**config.mk**
```make
export PLATFORM = ihp-sg13g2
export DESIGN_NAME = dataio_port_arbiter_flat
export DESIGN_NICKNAME = d
export VERILOG_FILES = /design/src/rtl/dataio_port_arbiter_if.sv /design/src/rtl/dataio_port_arbiter.sv /design/src/flat_wrapper.sv
export SDC_FILE = /design/constraint.sdc
export NUM_CORES = 1
export LEC_CHECK = 0
export BUFFER_PORTS_ARGS = -buffer_cell sg13g2_buf_4
export CAP_MARGIN = 20
export CORE_UTILIZATION = 28
export DETAILED_ROUTE_END_ITERATION = 8
export PLACE_DENSITY = 0.91
export SLEW_MARGIN = 10
export SYNTH_ARGS = -nofsm -noshare
export SYNTH_HDL_FRONTEND = slang
export SYNTH_SLANG_ARGS = --single-unit
export TNS_END_PERCENT = 50
```
**constraint.sdc**
```tcl
create_clock -name iCLOCK -period 0.96 [get_ports iCLOCK]
set_input_delay 0.096 -clock iCLOCK [delete_from_list [all_inputs] [get_ports iCLOCK]]
set_output_delay 0.096 -clock iCLOCK [all_outputs]
set_load 0.01 [all_outputs]
```
**src/rtl/dataio_port_arbiter_if.sv**
```systemverilog
// Request/response bundle for the data IO port arbiter:
// two requester channels plus the shared downstream bus.
interface dataio_port_arbiter_if;
  logic        iCH0_REQ;
  logic        oCH0_BUSY;
  logic [1:0]  iCH0_ORDER;
  logic [3:0]  iCH0_MASK;
  logic        iCH0_RW;
  logic [13:0] iCH0_TID;
  logic [1:0]  iCH0_MMUMOD;
  logic [31:0] iCH0_PDT;
  logic [31:0] iCH0_ADDR;
  logic [31:0] iCH0_DATA;
  logic        oCH0_VALID;
  logic [31:0] oCH0_DATA;

  logic        iCH1_REQ;
  logic        oCH1_BUSY;
  logic [1:0]  iCH1_ORDER;
  logic [3:0]  iCH1_MASK;
  logic        iCH1_RW;
  logic [13:0] iCH1_TID;
  logic [1:0]  iCH1_MMUMOD;
  logic [31:0] iCH1_PDT;
  logic [31:0] iCH1_ADDR;
  logic [31:0] iCH1_DATA;
  logic        oCH1_VALID;
  logic [31:0] oCH1_DATA;

  logic        oDATAIO_REQ;
  logic [1:0]  oDATAIO_ORDER;
  logic [3:0]  oDATAIO_MASK;
  logic        oDATAIO_RW;
  logic [13:0] oDATAIO_TID;
  logic [1:0]  oDATAIO_MMUMOD;
  logic [31:0] oDATAIO_PDT;
  logic [31:0] oDATAIO_ADDR;
  logic [31:0] oDATAIO_DATA;
  logic        iDATAIO_BUSY;
  logic        iDATAIO_REQ;
  logic [31:0] iDATAIO_DATA;
  logic        oERR_ORPHAN;

  modport slave (
    input  iCH0_REQ, iCH0_ORDER, iCH0_MASK, iCH0_RW,
    input  iCH0_TID, iCH0_MMUMOD, iCH0_PDT, iCH0_ADDR,
    input  iCH0_DATA,
    output oCH0_BUSY, oCH0_VALID, oCH0_DATA,
    input  iCH1_REQ, iCH1_ORDER, iCH1_MASK, iCH1_RW,
    input  iCH1_TID, iCH1_MMUMOD, iCH1_PDT, iCH1_ADDR,
    input  iCH1_DATA,
    output oCH1_BUSY, oCH1_VALID, oCH1_DATA,
    output oDATAIO_REQ, oDATAIO_ORDER, oDATAIO_MASK,
    output oDATAIO_RW, oDATAIO_TID, oDATAIO_MMUMOD,
    output oDATAIO_PDT, oDATAIO_ADDR, oDATAIO_DATA,
    input  iDATAIO_BUSY, iDATAIO_REQ, iDATAIO_DATA,
    output oERR_ORPHAN
  );

  modport master (
    output iCH0_REQ, iCH0_ORDER, iCH0_MASK, iCH0_RW,
    output iCH0_TID, iCH0_MMUMOD, iCH0_PDT, iCH0_ADDR,
    output iCH0_DATA,
    input  oCH0_BUSY, oCH0_VALID, oCH0_DATA,
    output iCH1_REQ, iCH1_ORDER, iCH1_MASK, iCH1_RW,
    output iCH1_TID, iCH1_MMUMOD, iCH1_PDT, iCH1_ADDR,
    output iCH1_DATA,
    input  oCH1_BUSY, oCH1_VALID, oCH1_DATA,
    input  oDATAIO_REQ, oDATAIO_ORDER, oDATAIO_MASK,
    input  oDATAIO_RW, oDATAIO_TID, oDATAIO_MMUMOD,
    input  oDATAIO_PDT, oDATAIO_ADDR, oDATAIO_DATA,
    output iDATAIO_BUSY, iDATAIO_REQ, iDATAIO_DATA,
    input  oERR_ORPHAN
  );
endinterface

```
**src/rtl/dataio_port_arbiter.sv**
```systemverilog
// Two-channel arbiter for the core data IO port with an
// in-order tag FIFO that steers responses to the issuer.
module dataio_port_arbiter #(
  parameter int P_DEPTH          = 4,
  parameter int P_DEPTH_N        = 2,
  parameter int P_FIXED_PRIORITY = 0
) (
  input  logic iCLOCK,
  input  logic iRESET_SYNC,
  dataio_port_arbiter_if.slave bus
);

  localparam logic [P_DEPTH_N:0] L_FULL =
    (P_DEPTH_N+1)'(P_DEPTH);

  logic [P_DEPTH_N:0]   b_count;
  logic [P_DEPTH_N-1:0] b_wr_ptr;
  logic [P_DEPTH_N-1:0] b_rd_ptr;
  logic [P_DEPTH-1:0]   b_tag;
  logic                 b_last_grant;
  logic                 b_err;

  logic full;
  logic empty;
  logic grant_any;
  logic grant;
  logic accept;
  logic pop;
  logic orphan;
  logic head;
  logic both;

  assign full      = (b_count == L_FULL);
  assign empty     = (b_count == '0);
  assign both      = bus.iCH0_REQ && bus.iCH1_REQ;
  assign grant_any = bus.iCH0_REQ || bus.iCH1_REQ;

  always_comb begin
    grant = 1'b0;
    unique case (1'b1)
      both:
        grant = (P_FIXED_PRIORITY != 0) ?
                1'b0 : ~b_last_grant;
      bus.iCH1_REQ && !bus.iCH0_REQ:
        grant = 1'b1;
      default:
        grant = 1'b0;
    endcase
  end

  assign bus.oDATAIO_REQ =
    grant_any && !full && !iRESET_SYNC;
  assign accept =
    bus.oDATAIO_REQ && !bus.iDATAIO_BUSY;

  // With no request grant stays 0, so CH0 fields show.
  assign bus.oDATAIO_ORDER  = grant ?
    bus.iCH1_ORDER  : bus.iCH0_ORDER;
  assign bus.oDATAIO_MASK   = grant ?
    bus.iCH1_MASK   : bus.iCH0_MASK;
  assign bus.oDATAIO_RW     = grant ?
    bus.iCH1_RW     : bus.iCH0_RW;
  assign bus.oDATAIO_TID    = grant ?
    bus.iCH1_TID    : bus.iCH0_TID;
  assign bus.oDATAIO_MMUMOD = grant ?
    bus.iCH1_MMUMOD : bus.iCH0_MMUMOD;
  assign bus.oDATAIO_PDT    = grant ?
    bus.iCH1_PDT    : bus.iCH0_PDT;
  assign bus.oDATAIO_ADDR   = grant ?
    bus.iCH1_ADDR   : bus.iCH0_ADDR;
  assign bus.oDATAIO_DATA   = grant ?
    bus.iCH1_DATA   : bus.iCH0_DATA;

  assign bus.oCH0_BUSY = iRESET_SYNC || full ||
    bus.iDATAIO_BUSY || (bus.iCH1_REQ && grant);
  assign bus.oCH1_BUSY = iRESET_SYNC || full ||
    bus.iDATAIO_BUSY || (bus.iCH0_REQ && !grant);

  assign head   = b_tag[b_rd_ptr];
  assign pop    =
    bus.iDATAIO_REQ && !empty && !iRESET_SYNC;
  assign orphan =
    bus.iDATAIO_REQ && empty && !iRESET_SYNC;

  assign bus.oCH0_VALID  = pop && !head;
  assign bus.oCH1_VALID  = pop && head;
  assign bus.oCH0_DATA   = bus.iDATAIO_DATA;
  assign bus.oCH1_DATA   = bus.iDATAIO_DATA;
  assign bus.oERR_ORPHAN = b_err;

  always_ff @(posedge iCLOCK) begin
    if (iRESET_SYNC) begin
      b_count      <= '0;
      b_wr_ptr     <= '0;
      b_rd_ptr     <= '0;
      b_tag        <= '0;
      b_last_grant <= 1'b1;
      b_err        <= 1'b0;
    end else begin
      if (accept) begin
        b_tag[b_wr_ptr] <= grant;
        b_wr_ptr        <= b_wr_ptr + 1'b1;
        b_last_grant    <= grant;
      end
      if (pop) begin
        b_rd_ptr <= b_rd_ptr + 1'b1;
      end
      if (orphan) begin
        b_err <= 1'b1;
      end
      unique case ({accept, pop})
        2'b10:   b_count <= b_count + 1'b1;
        2'b01:   b_count <= b_count - 1'b1;
        default: b_count <= b_count;
      endcase
    end
  end

endmodule

```
**src/flat_wrapper.sv**
```systemverilog
// flat-port wrapper written by rule: the top's interface ports become plain ports
module dataio_port_arbiter_flat 
#(
  parameter int P_DEPTH          = 4,
  parameter int P_DEPTH_N        = 2,
  parameter int P_FIXED_PRIORITY = 0
)
  (iCLOCK, iRESET_SYNC, bus_iCH0_REQ, bus_iCH0_ORDER, bus_iCH0_MASK, bus_iCH0_RW, bus_iCH0_TID, bus_iCH0_MMUMOD, bus_iCH0_PDT, bus_iCH0_ADDR, bus_iCH0_DATA, bus_oCH0_BUSY, bus_oCH0_VALID, bus_oCH0_DATA, bus_iCH1_REQ, bus_iCH1_ORDER, bus_iCH1_MASK, bus_iCH1_RW, bus_iCH1_TID, bus_iCH1_MMUMOD, bus_iCH1_PDT, bus_iCH1_ADDR, bus_iCH1_DATA, bus_oCH1_BUSY, bus_oCH1_VALID, bus_oCH1_DATA, bus_oDATAIO_REQ, bus_oDATAIO_ORDER, bus_oDATAIO_MASK, bus_oDATAIO_RW, bus_oDATAIO_TID, bus_oDATAIO_MMUMOD, bus_oDATAIO_PDT, bus_oDATAIO_ADDR, bus_oDATAIO_DATA, bus_iDATAIO_BUSY, bus_iDATAIO_REQ, bus_iDATAIO_DATA, bus_oERR_ORPHAN);
  dataio_port_arbiter_if bus_i ();
  input  logic iCLOCK;
  input  logic iRESET_SYNC;
  input wire logic [$bits(bus_i.iCH0_REQ)-1:0] bus_iCH0_REQ;
  input wire logic [$bits(bus_i.iCH0_ORDER)-1:0] bus_iCH0_ORDER;
  input wire logic [$bits(bus_i.iCH0_MASK)-1:0] bus_iCH0_MASK;
  input wire logic [$bits(bus_i.iCH0_RW)-1:0] bus_iCH0_RW;
  input wire logic [$bits(bus_i.iCH0_TID)-1:0] bus_iCH0_TID;
  input wire logic [$bits(bus_i.iCH0_MMUMOD)-1:0] bus_iCH0_MMUMOD;
  input wire logic [$bits(bus_i.iCH0_PDT)-1:0] bus_iCH0_PDT;
  input wire logic [$bits(bus_i.iCH0_ADDR)-1:0] bus_iCH0_ADDR;
  input wire logic [$bits(bus_i.iCH0_DATA)-1:0] bus_iCH0_DATA;
  output wire logic [$bits(bus_i.oCH0_BUSY)-1:0] bus_oCH0_BUSY;
  output wire logic [$bits(bus_i.oCH0_VALID)-1:0] bus_oCH0_VALID;
  output wire logic [$bits(bus_i.oCH0_DATA)-1:0] bus_oCH0_DATA;
  input wire logic [$bits(bus_i.iCH1_REQ)-1:0] bus_iCH1_REQ;
  input wire logic [$bits(bus_i.iCH1_ORDER)-1:0] bus_iCH1_ORDER;
  input wire logic [$bits(bus_i.iCH1_MASK)-1:0] bus_iCH1_MASK;
  input wire logic [$bits(bus_i.iCH1_RW)-1:0] bus_iCH1_RW;
  input wire logic [$bits(bus_i.iCH1_TID)-1:0] bus_iCH1_TID;
  input wire logic [$bits(bus_i.iCH1_MMUMOD)-1:0] bus_iCH1_MMUMOD;
  input wire logic [$bits(bus_i.iCH1_PDT)-1:0] bus_iCH1_PDT;
  input wire logic [$bits(bus_i.iCH1_ADDR)-1:0] bus_iCH1_ADDR;
  input wire logic [$bits(bus_i.iCH1_DATA)-1:0] bus_iCH1_DATA;
  output wire logic [$bits(bus_i.oCH1_BUSY)-1:0] bus_oCH1_BUSY;
  output wire logic [$bits(bus_i.oCH1_VALID)-1:0] bus_oCH1_VALID;
  output wire logic [$bits(bus_i.oCH1_DATA)-1:0] bus_oCH1_DATA;
  output wire logic [$bits(bus_i.oDATAIO_REQ)-1:0] bus_oDATAIO_REQ;
  output wire logic [$bits(bus_i.oDATAIO_ORDER)-1:0] bus_oDATAIO_ORDER;
  output wire logic [$bits(bus_i.oDATAIO_MASK)-1:0] bus_oDATAIO_MASK;
  output wire logic [$bits(bus_i.oDATAIO_RW)-1:0] bus_oDATAIO_RW;
  output wire logic [$bits(bus_i.oDATAIO_TID)-1:0] bus_oDATAIO_TID;
  output wire logic [$bits(bus_i.oDATAIO_MMUMOD)-1:0] bus_oDATAIO_MMUMOD;
  output wire logic [$bits(bus_i.oDATAIO_PDT)-1:0] bus_oDATAIO_PDT;
  output wire logic [$bits(bus_i.oDATAIO_ADDR)-1:0] bus_oDATAIO_ADDR;
  output wire logic [$bits(bus_i.oDATAIO_DATA)-1:0] bus_oDATAIO_DATA;
  input wire logic [$bits(bus_i.iDATAIO_BUSY)-1:0] bus_iDATAIO_BUSY;
  input wire logic [$bits(bus_i.iDATAIO_REQ)-1:0] bus_iDATAIO_REQ;
  input wire logic [$bits(bus_i.iDATAIO_DATA)-1:0] bus_iDATAIO_DATA;
  output wire logic [$bits(bus_i.oERR_ORPHAN)-1:0] bus_oERR_ORPHAN;
  assign bus_i.iCH0_REQ = bus_iCH0_REQ;
  assign bus_i.iCH0_ORDER = bus_iCH0_ORDER;
  assign bus_i.iCH0_MASK = bus_iCH0_MASK;
  assign bus_i.iCH0_RW = bus_iCH0_RW;
  assign bus_i.iCH0_TID = bus_iCH0_TID;
  assign bus_i.iCH0_MMUMOD = bus_iCH0_MMUMOD;
  assign bus_i.iCH0_PDT = bus_iCH0_PDT;
  assign bus_i.iCH0_ADDR = bus_iCH0_ADDR;
  assign bus_i.iCH0_DATA = bus_iCH0_DATA;
  assign bus_oCH0_BUSY = bus_i.oCH0_BUSY;
  assign bus_oCH0_VALID = bus_i.oCH0_VALID;
  assign bus_oCH0_DATA = bus_i.oCH0_DATA;
  assign bus_i.iCH1_REQ = bus_iCH1_REQ;
  assign bus_i.iCH1_ORDER = bus_iCH1_ORDER;
  assign bus_i.iCH1_MASK = bus_iCH1_MASK;
  assign bus_i.iCH1_RW = bus_iCH1_RW;
  assign bus_i.iCH1_TID = bus_iCH1_TID;
  assign bus_i.iCH1_MMUMOD = bus_iCH1_MMUMOD;
  assign bus_i.iCH1_PDT = bus_iCH1_PDT;
  assign bus_i.iCH1_ADDR = bus_iCH1_ADDR;
  assign bus_i.iCH1_DATA = bus_iCH1_DATA;
  assign bus_oCH1_BUSY = bus_i.oCH1_BUSY;
  assign bus_oCH1_VALID = bus_i.oCH1_VALID;
  assign bus_oCH1_DATA = bus_i.oCH1_DATA;
  assign bus_oDATAIO_REQ = bus_i.oDATAIO_REQ;
  assign bus_oDATAIO_ORDER = bus_i.oDATAIO_ORDER;
  assign bus_oDATAIO_MASK = bus_i.oDATAIO_MASK;
  assign bus_oDATAIO_RW = bus_i.oDATAIO_RW;
  assign bus_oDATAIO_TID = bus_i.oDATAIO_TID;
  assign bus_oDATAIO_MMUMOD = bus_i.oDATAIO_MMUMOD;
  assign bus_oDATAIO_PDT = bus_i.oDATAIO_PDT;
  assign bus_oDATAIO_ADDR = bus_i.oDATAIO_ADDR;
  assign bus_oDATAIO_DATA = bus_i.oDATAIO_DATA;
  assign bus_i.iDATAIO_BUSY = bus_iDATAIO_BUSY;
  assign bus_i.iDATAIO_REQ = bus_iDATAIO_REQ;
  assign bus_i.iDATAIO_DATA = bus_iDATAIO_DATA;
  assign bus_oERR_ORPHAN = bus_i.oERR_ORPHAN;
  dataio_port_arbiter #(.P_DEPTH(P_DEPTH), .P_DEPTH_N(P_DEPTH_N), .P_FIXED_PRIORITY(P_FIXED_PRIORITY)) u_core (.iCLOCK(iCLOCK), .iRESET_SYNC(iRESET_SYNC), .bus(bus_i));
endmodule
```
==> results of run 1 <==
## per-stage QoR
step | hold slack (ns) | total power, W
2_1_floorplan | 0.2144 | 0.001431
3_3_place_gp | 0.1921 | 0.002605
3_5_place_dp | 0.1921 | 0.002649
4_1_cts | 0.1288 | 0.002962
5_1_grt | 0.1313 | 0.003131
6_report | 0.1310 | 0.003010
## tightest hold or removal path: stages
cell and delay [ns]:
buf_4 0.08, a21oi_1 0.07, nor2_1 0.03
## cell usage in the layout, fill, tap and decap left out
cell type / count
buf_4: 372
nand3_1: 4
a21o_1: 2
nor3_1: 2
tiehi: 13
nor3_2: 1
nor2b_1: 5
nor4_1: 1
dfrbpq_2: 4
a21oi_2: 2
nand2_1: 3
xnor2_1: 2
nor2_1: 8
buf_1: 16
mux2_1: 124
nand3b_1: 2
mux4_1: 1
or2_1: 2
a21oi_1: 9
or3_1: 1
and2_1: 2
and3_1: 1
and4_2: 1
buf_8: 20
or4_1: 1
nand4_1: 1
buf_16: 11
nor2_2: 1
nor4_2: 1
inv_1: 9
dfrbpq_1: 9
buf_2: 4
o21ai_1: 2
a221oi_1: 4
inv_8: 1
## logic make-up (layout without fill, tap and decap cells)
| logic type | after synthesis | in the layout | synth area share, % |
|---|---|---|---|
| compound gates | 19 | 19 | 4.787 |
| buf+inv | 88 | 433 | 16.52 |
| mux | 125 | 125 | 54.38 |
| other cells | 1 | 13 | 0.1725 |
| xor+xnor | 2 | 2 | 0.6900 |
| flops | 13 | 13 | 15.14 |
| simple gates | 37 | 37 | 8.323 |
## routing by layer
metal | share of wire [%] | wire length (um) | vias to the layer above | track usage, %
Metal1 | - | - | 1662 | -
Metal2 | 49 | 12530 | 1589 | 28.97
Metal3 | 50 | 12730 | 75 | 22.04
Metal4 | 1.6 | 411 | 4 | 0
Metal5 | 0.031 | 8 | - | 0
## registers in the layout, indices dropped and copies added, names as in the netlist
name	flops
u_core.b_rd_ptr	2
u_core.b_wr_ptr	2
u_core.b_tag	4
u_core.bus.oERR_ORPHAN	1
u_core.b_count	3
u_core.b_last_grant	1
## what timing repair did
action	in CTS	in global routing
gates resized for setup	23	14
setup buffers	1	3
hold buffers	0	0
pin swaps	4	2
endpoints found under the setup margin	125	130
## final timing paths
| path | from | to | slack, ns | depth (start not counted) |
|---|---|---|---|---|
| min reg2reg | u_core.bus.oERR_ORPHAN$_SDFFE_PP0P_ | u_core.bus.oERR_ORPHAN$_SDFFE_PP0P_ | 0.30 | 2 |
| min | bus_iDATAIO_REQ | u_core.bus.oERR_ORPHAN$_SDFFE_PP0P_ | 0.13 | 3 |
| max | u_core.b_last_grant$_SDFFE_PP1P_ | bus_oDATAIO_ADDR[16] | -0.19 | 6 |
| max reg2reg | u_core.b_count[1]$_SDFFE_PP0P_ | u_core.b_tag[0]$_SDFFE_PP0P_ | -0.01 | 5 |
## layout make-up
class	instances	share of cell area (%)
tie	13	0.9226
clock inverter	1	0.05323
sequential	13	6.299
inverter	9	0.6033
clock buffer	3	0.4258
timing repair buffer	420	63.36
multi-input combinational	183	28.34
## power breakdown
part | internal, W | switching [W]
combinational | 0.00138 | 0.000623
sequential | 0.000751 | 0.0000100
clock | 0.000119 | 0.000122
==> run_results.csv, run 1 <==
group,metric,value,unit
sta,min_period,1.145,ns
synthesis,yosysSeqAreaShare,15.14,%
clock_tree,insertion_delay,0.18,ns
placement,dp.cells,634,
final_layout,fill_cells,627,
pwr,leakagePower,432.1,nW
pwr,p_per_area,294.3,nW/um^2
clock_tree,clockBufferDepth,2,
sta,slew_violations,0,
critical_path,crit_fanout,8,
clock_tree,cts.sinks,13,
synthesis,avgSynthCellArea,14.76,sq um
placement,pre_cts_ws,-0.1382,ns
sta,worst_slew_pin_slew,0.1794,ns
critical_path,arrival,1.05,ns
sta,drv_fanout,0,
critical_path,worstSetupPathType,"flop to primary output",
critical_path,critPathCaptureType,"primary output",
sta,maxSlewHeadroom,92.84,%
drt,drt_wl_total,25.68,mm
synthesis,synth-main-ff-cell,"dfrbpq_1",
critical_path,required,0.86,ns
final_layout,finalNetCount,919,
synthesis,ys_ff_latch,13,
synthesis,yosys_warnings,1,
sta,setup_viol,120,
final_layout,multiInputGateArea,2898,sq um
floorplanning,die_w,157.6,um
run_status,violations,"negative setup slack",
synthesis,synthTopCellsByCount,"124 x mux2_1, 66 x buf_1, 13 x dfrbpq_1",
sta,fin_setup_tns,-15.97,ns
clock_tree,cts_buffers,3,
min_path,min_path_type,"input port to flop",
critical_path,cpMostUsedCell,"buf_16",
final_layout,syn_to_final_growth,143.0,%
drt,dr.first_iter.drc_count,163,
critical_path,crit_buf_inv,4,
critical_path,crit_path_top_delay_cell,"dfrbpq_2",
synthesis,yosysUniqueCellTypes,29,
floorplanning,die_area,24830,sq um
placement,routabilityCongestion,0.6220,
run_status,run_status,"finished with violations",
sta,layout_setup_ws,-0.1852,ns
drt,firstDrtPassIters,4,
final_layout,utilization,69.34,%
final_layout,diodes,0,
floorplanning,initial_core_util,28.53,%
sta,min_period_over_period,119.3,%
clock_tree,cts_tree,"done",
placement,dpl_cell_area,9722,sq um
critical_path,cp-start-kind,"flop",
job,cap_violations,0,
placement,io_buffers,368,
floorplanning,ios,465,
clock_tree,clkTransAtPathRegs,0.05,ns
drt,num_vias,3330,
global_route,grt_pass1_wl,33.09,mm
synthesis,synth_area_leaders,"mux2_1 53%, dfrbpq_1 15%, buf_1 11%",
sta,max_freq,873.2,MHz
drt,ant_nets,0,
floorplanning,rows,32,
critical_path,cp_cell_sequence,"a21oi_2 -> buf_8 -> buf_16 -> buf_16 -> mux2_1 -> buf_4",
clock_tree,cts-root-buf,"buf_4",
critical_path,crit_family,"buffers and inverters",
placement,dp_hpwl,23.85,mm
sta,rsz0062_at_grt,"true",
global_route,gr-usage-all-layers,12.58,%
synthesis,synth.most_common_cell,"mux2_1",
final_layout,regArea,644.1,sq um
floorplanning,fp.dieH,157.6,um
global_route,antenna_found_initial,0,
clock_tree,htree_levels,1,
global_route,grt_max_degree,9,
drt,drcViolationCount,0,
pwr,vdd_ir_drop_max,0.005945,V
drt,wl_per_cell,40.00,um
final_layout,stdcell_area,10230,sq um
floorplanning,nWellTaps,0,
synthesis,syn_inst,285,
global_route,grt_overflow_total,0,
global_route,grt_pass1_vias,3413,
synthesis,yosys.area.top_type,"mux2_1",
sta,worst_clock_skew,0.005697,ns
critical_path,slowest_delay,0.20,ns
final_layout,drive_gt1_share,65.11,%
sta,hold_viol,0,
drt,avgViaCountPerCell,5.187,
floorplanning,core_area,14750,sq um
synthesis,syn_area,4208,sq um
final_layout,instances_no_fill,642,
synthesis,synth_top_area_share,53.47,%
Power figures use the tool's default switching activity.
==> run 2: changes to the inputs <==
--- a/config.mk
+++ b/config.mk
@@ -9,7 +9,7 @@
 export CAP_MARGIN = 20
 export CORE_UTILIZATION = 28
 export DETAILED_ROUTE_END_ITERATION = 8
-export PLACE_DENSITY = 0.91
+export PLACE_DENSITY_LB_ADDON = 0.05
 export SLEW_MARGIN = 10
 export SYNTH_ARGS = -nofsm -noshare
 export SYNTH_HDL_FRONTEND = slang
==> run 2 against run 1 <==
The flow still finishes with violations (negative setup slack). Core utilization shrank 2.7 points. Global-route usage up 0.53 points. Combinational power down 5%. Register-to-register slack barely moved. First-iteration DRC count decreased by 20%. Highest routed layer unchanged. Count of clock-buffer cells in the layout unchanged. Hold slack got worse by 0.067 ns. Design area shrank 4.0%. Largest cell class unchanged. Cell count fell by 0.93%. Via count is 1.2% lower. Setup slack gained 0.056 ns. Clock power is 2% higher.
==> run_results.csv, run 2 (synthesis gave the netlist of run 1 again) <==
group,metric,value,unit
drt,avgViaCountPerCell,5.171,
clock_tree,insertion_delay,0.18,ns
sta,rsz0062_at_grt,"true",
final_layout,diodes,0,
placement,io_buffers,368,
critical_path,arrival,0.99,ns
min_path,min_path_type,"input port to flop",
critical_path,crit_path_top_delay_cell,"dfrbpq_2",
drt,route.metal3.wl,12.80,mm
sta,min_period,1.089,ns
clock_tree,clockBufferDepth,2,
critical_path,crit_buf_inv,4,
final_layout,layout_commonest_cell,"buf_4",
placement,dpl_cell_area,9578,sq um
final_layout,reg_top3,"u_core.b_tag (4), u_core.b_count (3)",
critical_path,crit_fanout,8,
clock_tree,htree_levels,1,
global_route,grt_overflow_total,0,
sta,min_period_over_period,113.5,%
final_layout,drive_gt1_share,65.25,%
final_layout,mostFrequentLayoutCells,"371 x buf_4, 124 x mux2_1, 19 x buf_8, 13 x buf_1, 13 x tiehi",
drt,drt_wl_total,25.95,mm
global_route,grt_pass1_wl,33.64,mm
critical_path,crit_family,"buffers and inverters",
sta,maxSlewHeadroom,91.14,%
pwr,vdd_ir_drop_max,0.004406,V
global_route,antenna_found_initial,0,
final_layout,largest_reg_flops,4,
drt,dr_wl_metal4,746,um
drt,drcViolationCount,0,
drt,wl_per_cell,40.79,um
sta,fin_setup_tns,-11.62,ns
critical_path,crit_cells,6,
sta,setup_viol,124,
critical_path,r2r_setup_slack,-0.02,ns
clock_tree,clkTransAtPathRegs,0.05,ns
critical_path,required,0.86,ns
final_layout,utilization,66.60,%
global_route,grt_max_degree,9,
global_route,grt_pass1_vias,3379,
drt,wl_metal2,12.27,mm
drt,ant_nets,0,
critical_path,worstSetupPathType,"flop to primary output",
sta,worst_slew_pin_slew,0.2221,ns
global_route,gr-usage-all-layers,13.12,%
clock_tree,cts_tree,"done",
critical_path,cp_cell_sequence,"a21oi_2 -> buf_8 -> buf_8 -> buf_8 -> mux2_1 -> buf_4",
floorplanning,rows,32,
drt,num_vias,3289,
run_status,violations,"negative setup slack",
job,cap_violations,0,
sta,worst_clock_skew,0.007505,ns
critical_path,cp-start-kind,"flop",
critical_path,critPathCaptureType,"primary output",
sta,max_freq,917.9,MHz
sta,layout_setup_ws,-0.1294,ns
min_path,holdPathStages,2,
final_layout,finalNetCount,913,
final_layout,stdcell_area,9821,sq um
pwr,p_per_area,296.3,nW/um^2
critical_path,slowest_delay,0.20,ns
sta,drv_fanout,0,
floorplanning,die_area,24830,sq um
pwr,leakagePower,437.3,nW
placement,routabilityCongestion,0.5862,
clock_tree,cts.sinks,13,
run_status,run_status,"finished with violations",
floorplanning,initial_core_util,28.53,%
final_layout,syn_to_final_growth,133.4,%
placement,dp_hpwl,24.74,mm
critical_path,cpMostUsedCell,"buf_8",
sta,hold_viol,0,
clock_tree,cts_buffers,3,
clock_tree,holdBufCountCts,0,
drt,dr.first_iter.drc_count,131,
pwr,p_total,0.002910,W
clock_tree,cts-root-buf,"buf_4",
final_layout,regMostFlops,"u_core.b_tag",
placement,pre_cts_ws,-0.02147,ns
floorplanning,fp.dieH,157.6,um
critical_path,worst-r2r-cell-count,6,
floorplanning,core_area,14750,sq um
floorplanning,die_w,157.6,um
floorplanning,ios,465,
floorplanning,nWellTaps,0,
sta,slew_violations,0,
drt,firstDrtPassIters,4,
-- run 2: path summary, 6_finish.rpt --
kind,start,to
setup reg to reg,u_core.b_count[1]$_SDFFE_PP0P_,u_core.b_wr_ptr[1]$_SDFFE_PP0P_
hold / removal,iRESET_SYNC,u_core.b_wr_ptr[1]$_SDFFE_PP0P_
setup / recovery,u_core.b_last_grant$_SDFFE_PP1P_,bus_oDATAIO_ADDR[5]
hold reg to reg,u_core.bus.oERR_ORPHAN$_SDFFE_PP0P_,u_core.bus.oERR_ORPHAN$_SDFFE_PP0P_
-- run 2: cell type report --
cell class / instances / area (sq um)
clock buffers: 3 / 43.55
repair buffers: 414 / 6084
clock inverters: 1 / 5.443
flip-flops and latches: 13 / 644.1
tie cells: 13 / 94.35
inverters: 9 / 61.69
multi-input cells: 183 / 2889
fillers: 699 / 4926
-- run 2: repair_timing --
item	4_1_cts	5_1_grt
gates cloned	0	0
setup buffers	2	0
setup endpoints to repair	125	130
pin swaps	2	3
gates resized for setup	20	4
hold endpoints to repair	0	0
-- run 2: metrics by stage --
step                      instances  hold WS [ns]
after floorplan                 297        0.2144
after global placement          630        0.1921
after detailed placement        630        0.1921
after CTS                       636       0.06033
after global routing            636       0.06018
final                           636       0.06369
-- run 2: power breakdown --
part | total, W | internal, W | switching [W]
clock network | 0.000246 | 0.000119 | 0.000127
registers | 0.000761 | 0.000751 | 0.0000101
logic | 0.00190 | 0.00130 | 0.000607
-- run 2: per-layer routing --
metal / global-route usage [%] / up-vias / part of all wire, %
Metal5: 0.2474 / - / 0.51
Metal4: 0.7909 / 6 / 2.9
Metal3: 22.42 / 72 / 49
Metal2: 29.80 / 1562 / 47
Metal1: - / 1649 / -
-- run 2: worst register-to-register path, stage delays in order (launching register included) --
cell      delay (ns)
dfrbpq_2        0.24
nor2_2          0.07
a221oi_1        0.14
buf_2           0.14
nand3_1         0.12
buf_1           0.10
a21oi_2         0.05
==> run 3: changes to the inputs <==
--- a/config.mk
+++ b/config.mk
@@ -9,6 +9,7 @@
 export CAP_MARGIN = 20
 export CORE_UTILIZATION = 28
 export DETAILED_ROUTE_END_ITERATION = 8
+export GPL_TIMING_DRIVEN = 0
 export PLACE_DENSITY_LB_ADDON = 0.05
 export SLEW_MARGIN = 10
 export SYNTH_ARGS = -nofsm -noshare
==> run 3 against run 2 <==
The flow still finishes with violations (negative setup slack). Combinational power up 22%. Sequential power increased by 0.5%. Fmax shrank 7.4%. Hold slack gained 0.075 ns. Core utilization is 13 points higher. First-iteration DRC count up 130%. Via count is 23% higher. Non-clock buffer count increased by 121. Count of clock-buffer cells in the layout stayed put. Cell count is 19% higher. Power is 14% higher. Design area increased by 19%.
==> run_results.csv, run 3 (synthesis gave the netlist of run 1 again) <==
group,metric,value,unit
sta,slew_violations,0,
pwr,p_per_area,284.3,nW/um^2
clock_tree,cts_buffers,3,
global_route,grt_pass1_wl,41.29,mm
critical_path,arrival,1.08,ns
floorplanning,ios,465,
clock_tree,cts.sinks,13,
critical_path,cp-startpoint,"u_core.b_last_grant$_SDFFE_PP1P_",
critical_path,required,0.86,ns
drt,ant_nets,0,
placement,routabilityCongestion,0.6266,
job,cap_violations,0,
clock_tree,clockBufferDepth,2,
global_route,antenna_found_initial,0,
final_layout,mostFrequentLayoutCells,"432 x buf_4, 124 x mux2_1, 68 x buf_1, 18 x buf_16, 14 x buf_8",
sta,worst_clock_skew,0.004553,ns
placement,dpl_cell_area,10680,sq um
pwr,leakagePower,370.0,nW
global_route,grt_overflow_total,0,
drt,avgViaCountPerCell,5.330,
floorplanning,die_w,157.6,um
placement,dp_hpwl,29.13,mm
sta,setup_viol,126,
clock_tree,holdBufCountCts,0,
final_layout,fill_cells,543,
run_status,violations,"negative setup slack",
global_route,grt_pass1_vias,3908,
floorplanning,rows,32,
final_layout,regMostFlops,"u_core.b_tag",
critical_path,cp-start-kind,"flop",
pwr,vdd_ir_drop_max,0.008113,V
final_layout,stdcell_area,11660,sq um
critical_path,crit_fanout,8,
floorplanning,die_area,24830,sq um
final_layout,instances_no_fill,757,
floorplanning,initial_core_util,28.53,%
pwr,p_total,0.003316,W
floorplanning,fp.dieH,157.6,um
clock_tree,htree_levels,1,
drt,drcViolationCount,0,
sta,hold_viol,0,
placement,pre_cts_ws,-0.5204,ns
critical_path,worstSetupPathType,"flop to primary output",
critical_path,critPathCaptureType,"primary output",
clock_tree,cts-root-buf,"buf_4",
sta,max_freq,850.2,MHz
clock_tree,clkTransAtPathRegs,0.05,ns
drt,num_vias,4035,
sta,worst_slew_pin_slew,0.2032,ns
final_layout,diodes,0,
sta,layout_setup_ws,-0.2162,ns
global_route,gr-usage-all-layers,16.12,%
final_layout,reg_top3,"u_core.b_tag (4), u_core.b_count (3)",
clock_tree,insertion_delay,0.17,ns
sta,min_period_over_period,122.5,%
drt,firstDrtPassIters,5,
run_status,run_status,"finished with violations",
final_layout,largest_reg_flops,4,
placement,io_buffers,432,
final_layout,layout_commonest_cell,"buf_4",
final_layout,finalNetCount,1034,
sta,drv_fanout,0,
placement,dp.cells,744,
global_route,grt_max_degree,9,
drt,dr.first_iter.drc_count,303,
drt,drt_wl_total,32.67,mm
critical_path,rr_startpoint,"u_core.b_count[2]$_SDFFE_PP0P_",
sta,maxSlewHeadroom,91.89,%
floorplanning,core_area,14750,sq um
clock_tree,cts_tree,"done",
final_layout,syn_to_final_growth,177.2,%
sta,hold_slack,0.1382,ns
sta,rsz0062_at_grt,"true",
min_path,min_path_type,"input port to flop",
sta,min_period,1.176,ns
floorplanning,nWellTaps,0,
min_path,min_from,"bus_iDATAIO_REQ",
final_layout,drive_gt1_share,63.54,%
drt,wl_per_cell,43.15,um
## run 3: cell types whose count changed in the layout (fill, tap and decap cells not counted), sizes merged
cell	delta
buf	+121
## run 3: per-stage QoR
step,util [%],TNS (ns)
after floorplan,-,-0.02161
after global placement,71.68,-25.12
after detailed placement,72.42,-45.91
after CTS,78.15,-22.99
after global routing,79.10,-26.77
final,79.10,-18.44
## run 3: repair_timing
action | in CTS | in global routing
endpoints found under the setup margin | 132 | 131
gates resized for setup | 82 | 10
pin swaps | 5 | 5
setup buffers | 5 | 5
## run 3: per-layer routing
layer,up-vias,wire length [um],GRT usage (%)
Metal2,1948,16680,39.86
Metal5,-,272,0.4948
Metal3,178,14140,24.28
Metal1,1897,-,-
Metal4,12,1575,1.711
## run 3: cell type report
type / instances / area (sq um) / share of cell area (%)
Clock buffer: 3 / 43.55 / 0.3733
Tie cell: 13 / 94.35 / 0.8088
Inverter: 9 / 61.69 / 0.5289
Timing Repair Buffer: 457 / 7049 / 60.43
Sequential cell: 13 / 644.1 / 5.522
Multi-Input combinational cell: 183 / 2894 / 24.81
Clock inverter: 1 / 5.443 / 0.04666
Buffer: 78 / 872.7 / 7.482
## run 3: worst paths after layout
kind                                    endpoint  slack (ns)  cells after the start
max                         bus_oDATAIO_ADDR[10]       -0.22                      7
min reg2reg  u_core.bus.oERR_ORPHAN$_SDFFE_PP0P_        0.30                      2
min          u_core.bus.oERR_ORPHAN$_SDFFE_PP0P_        0.14                      3
max reg2reg         u_core.b_tag[1]$_SDFFE_PP0P_       -0.10                      6
## run 3: worst max-delay path: stages (launching register included)
cell,delay [ns]
dfrbpq_2,0.19
a21oi_2,0.08
buf_8,0.10
buf_16,0.09
buf_8,0.08
buf_16,0.07
mux2_1,0.18
buf_4,0.10
## run 3: where the power goes
part / total, W / internal [W] / switching, W
Clock: 0.000227 / 0.000118 / 0.000108
Combinational: 0.00232 / 0.00155 / 0.000772
Sequential: 0.000765 / 0.000752 / 0.0000135
Total: 0.00332 / 0.00242 / 0.000894
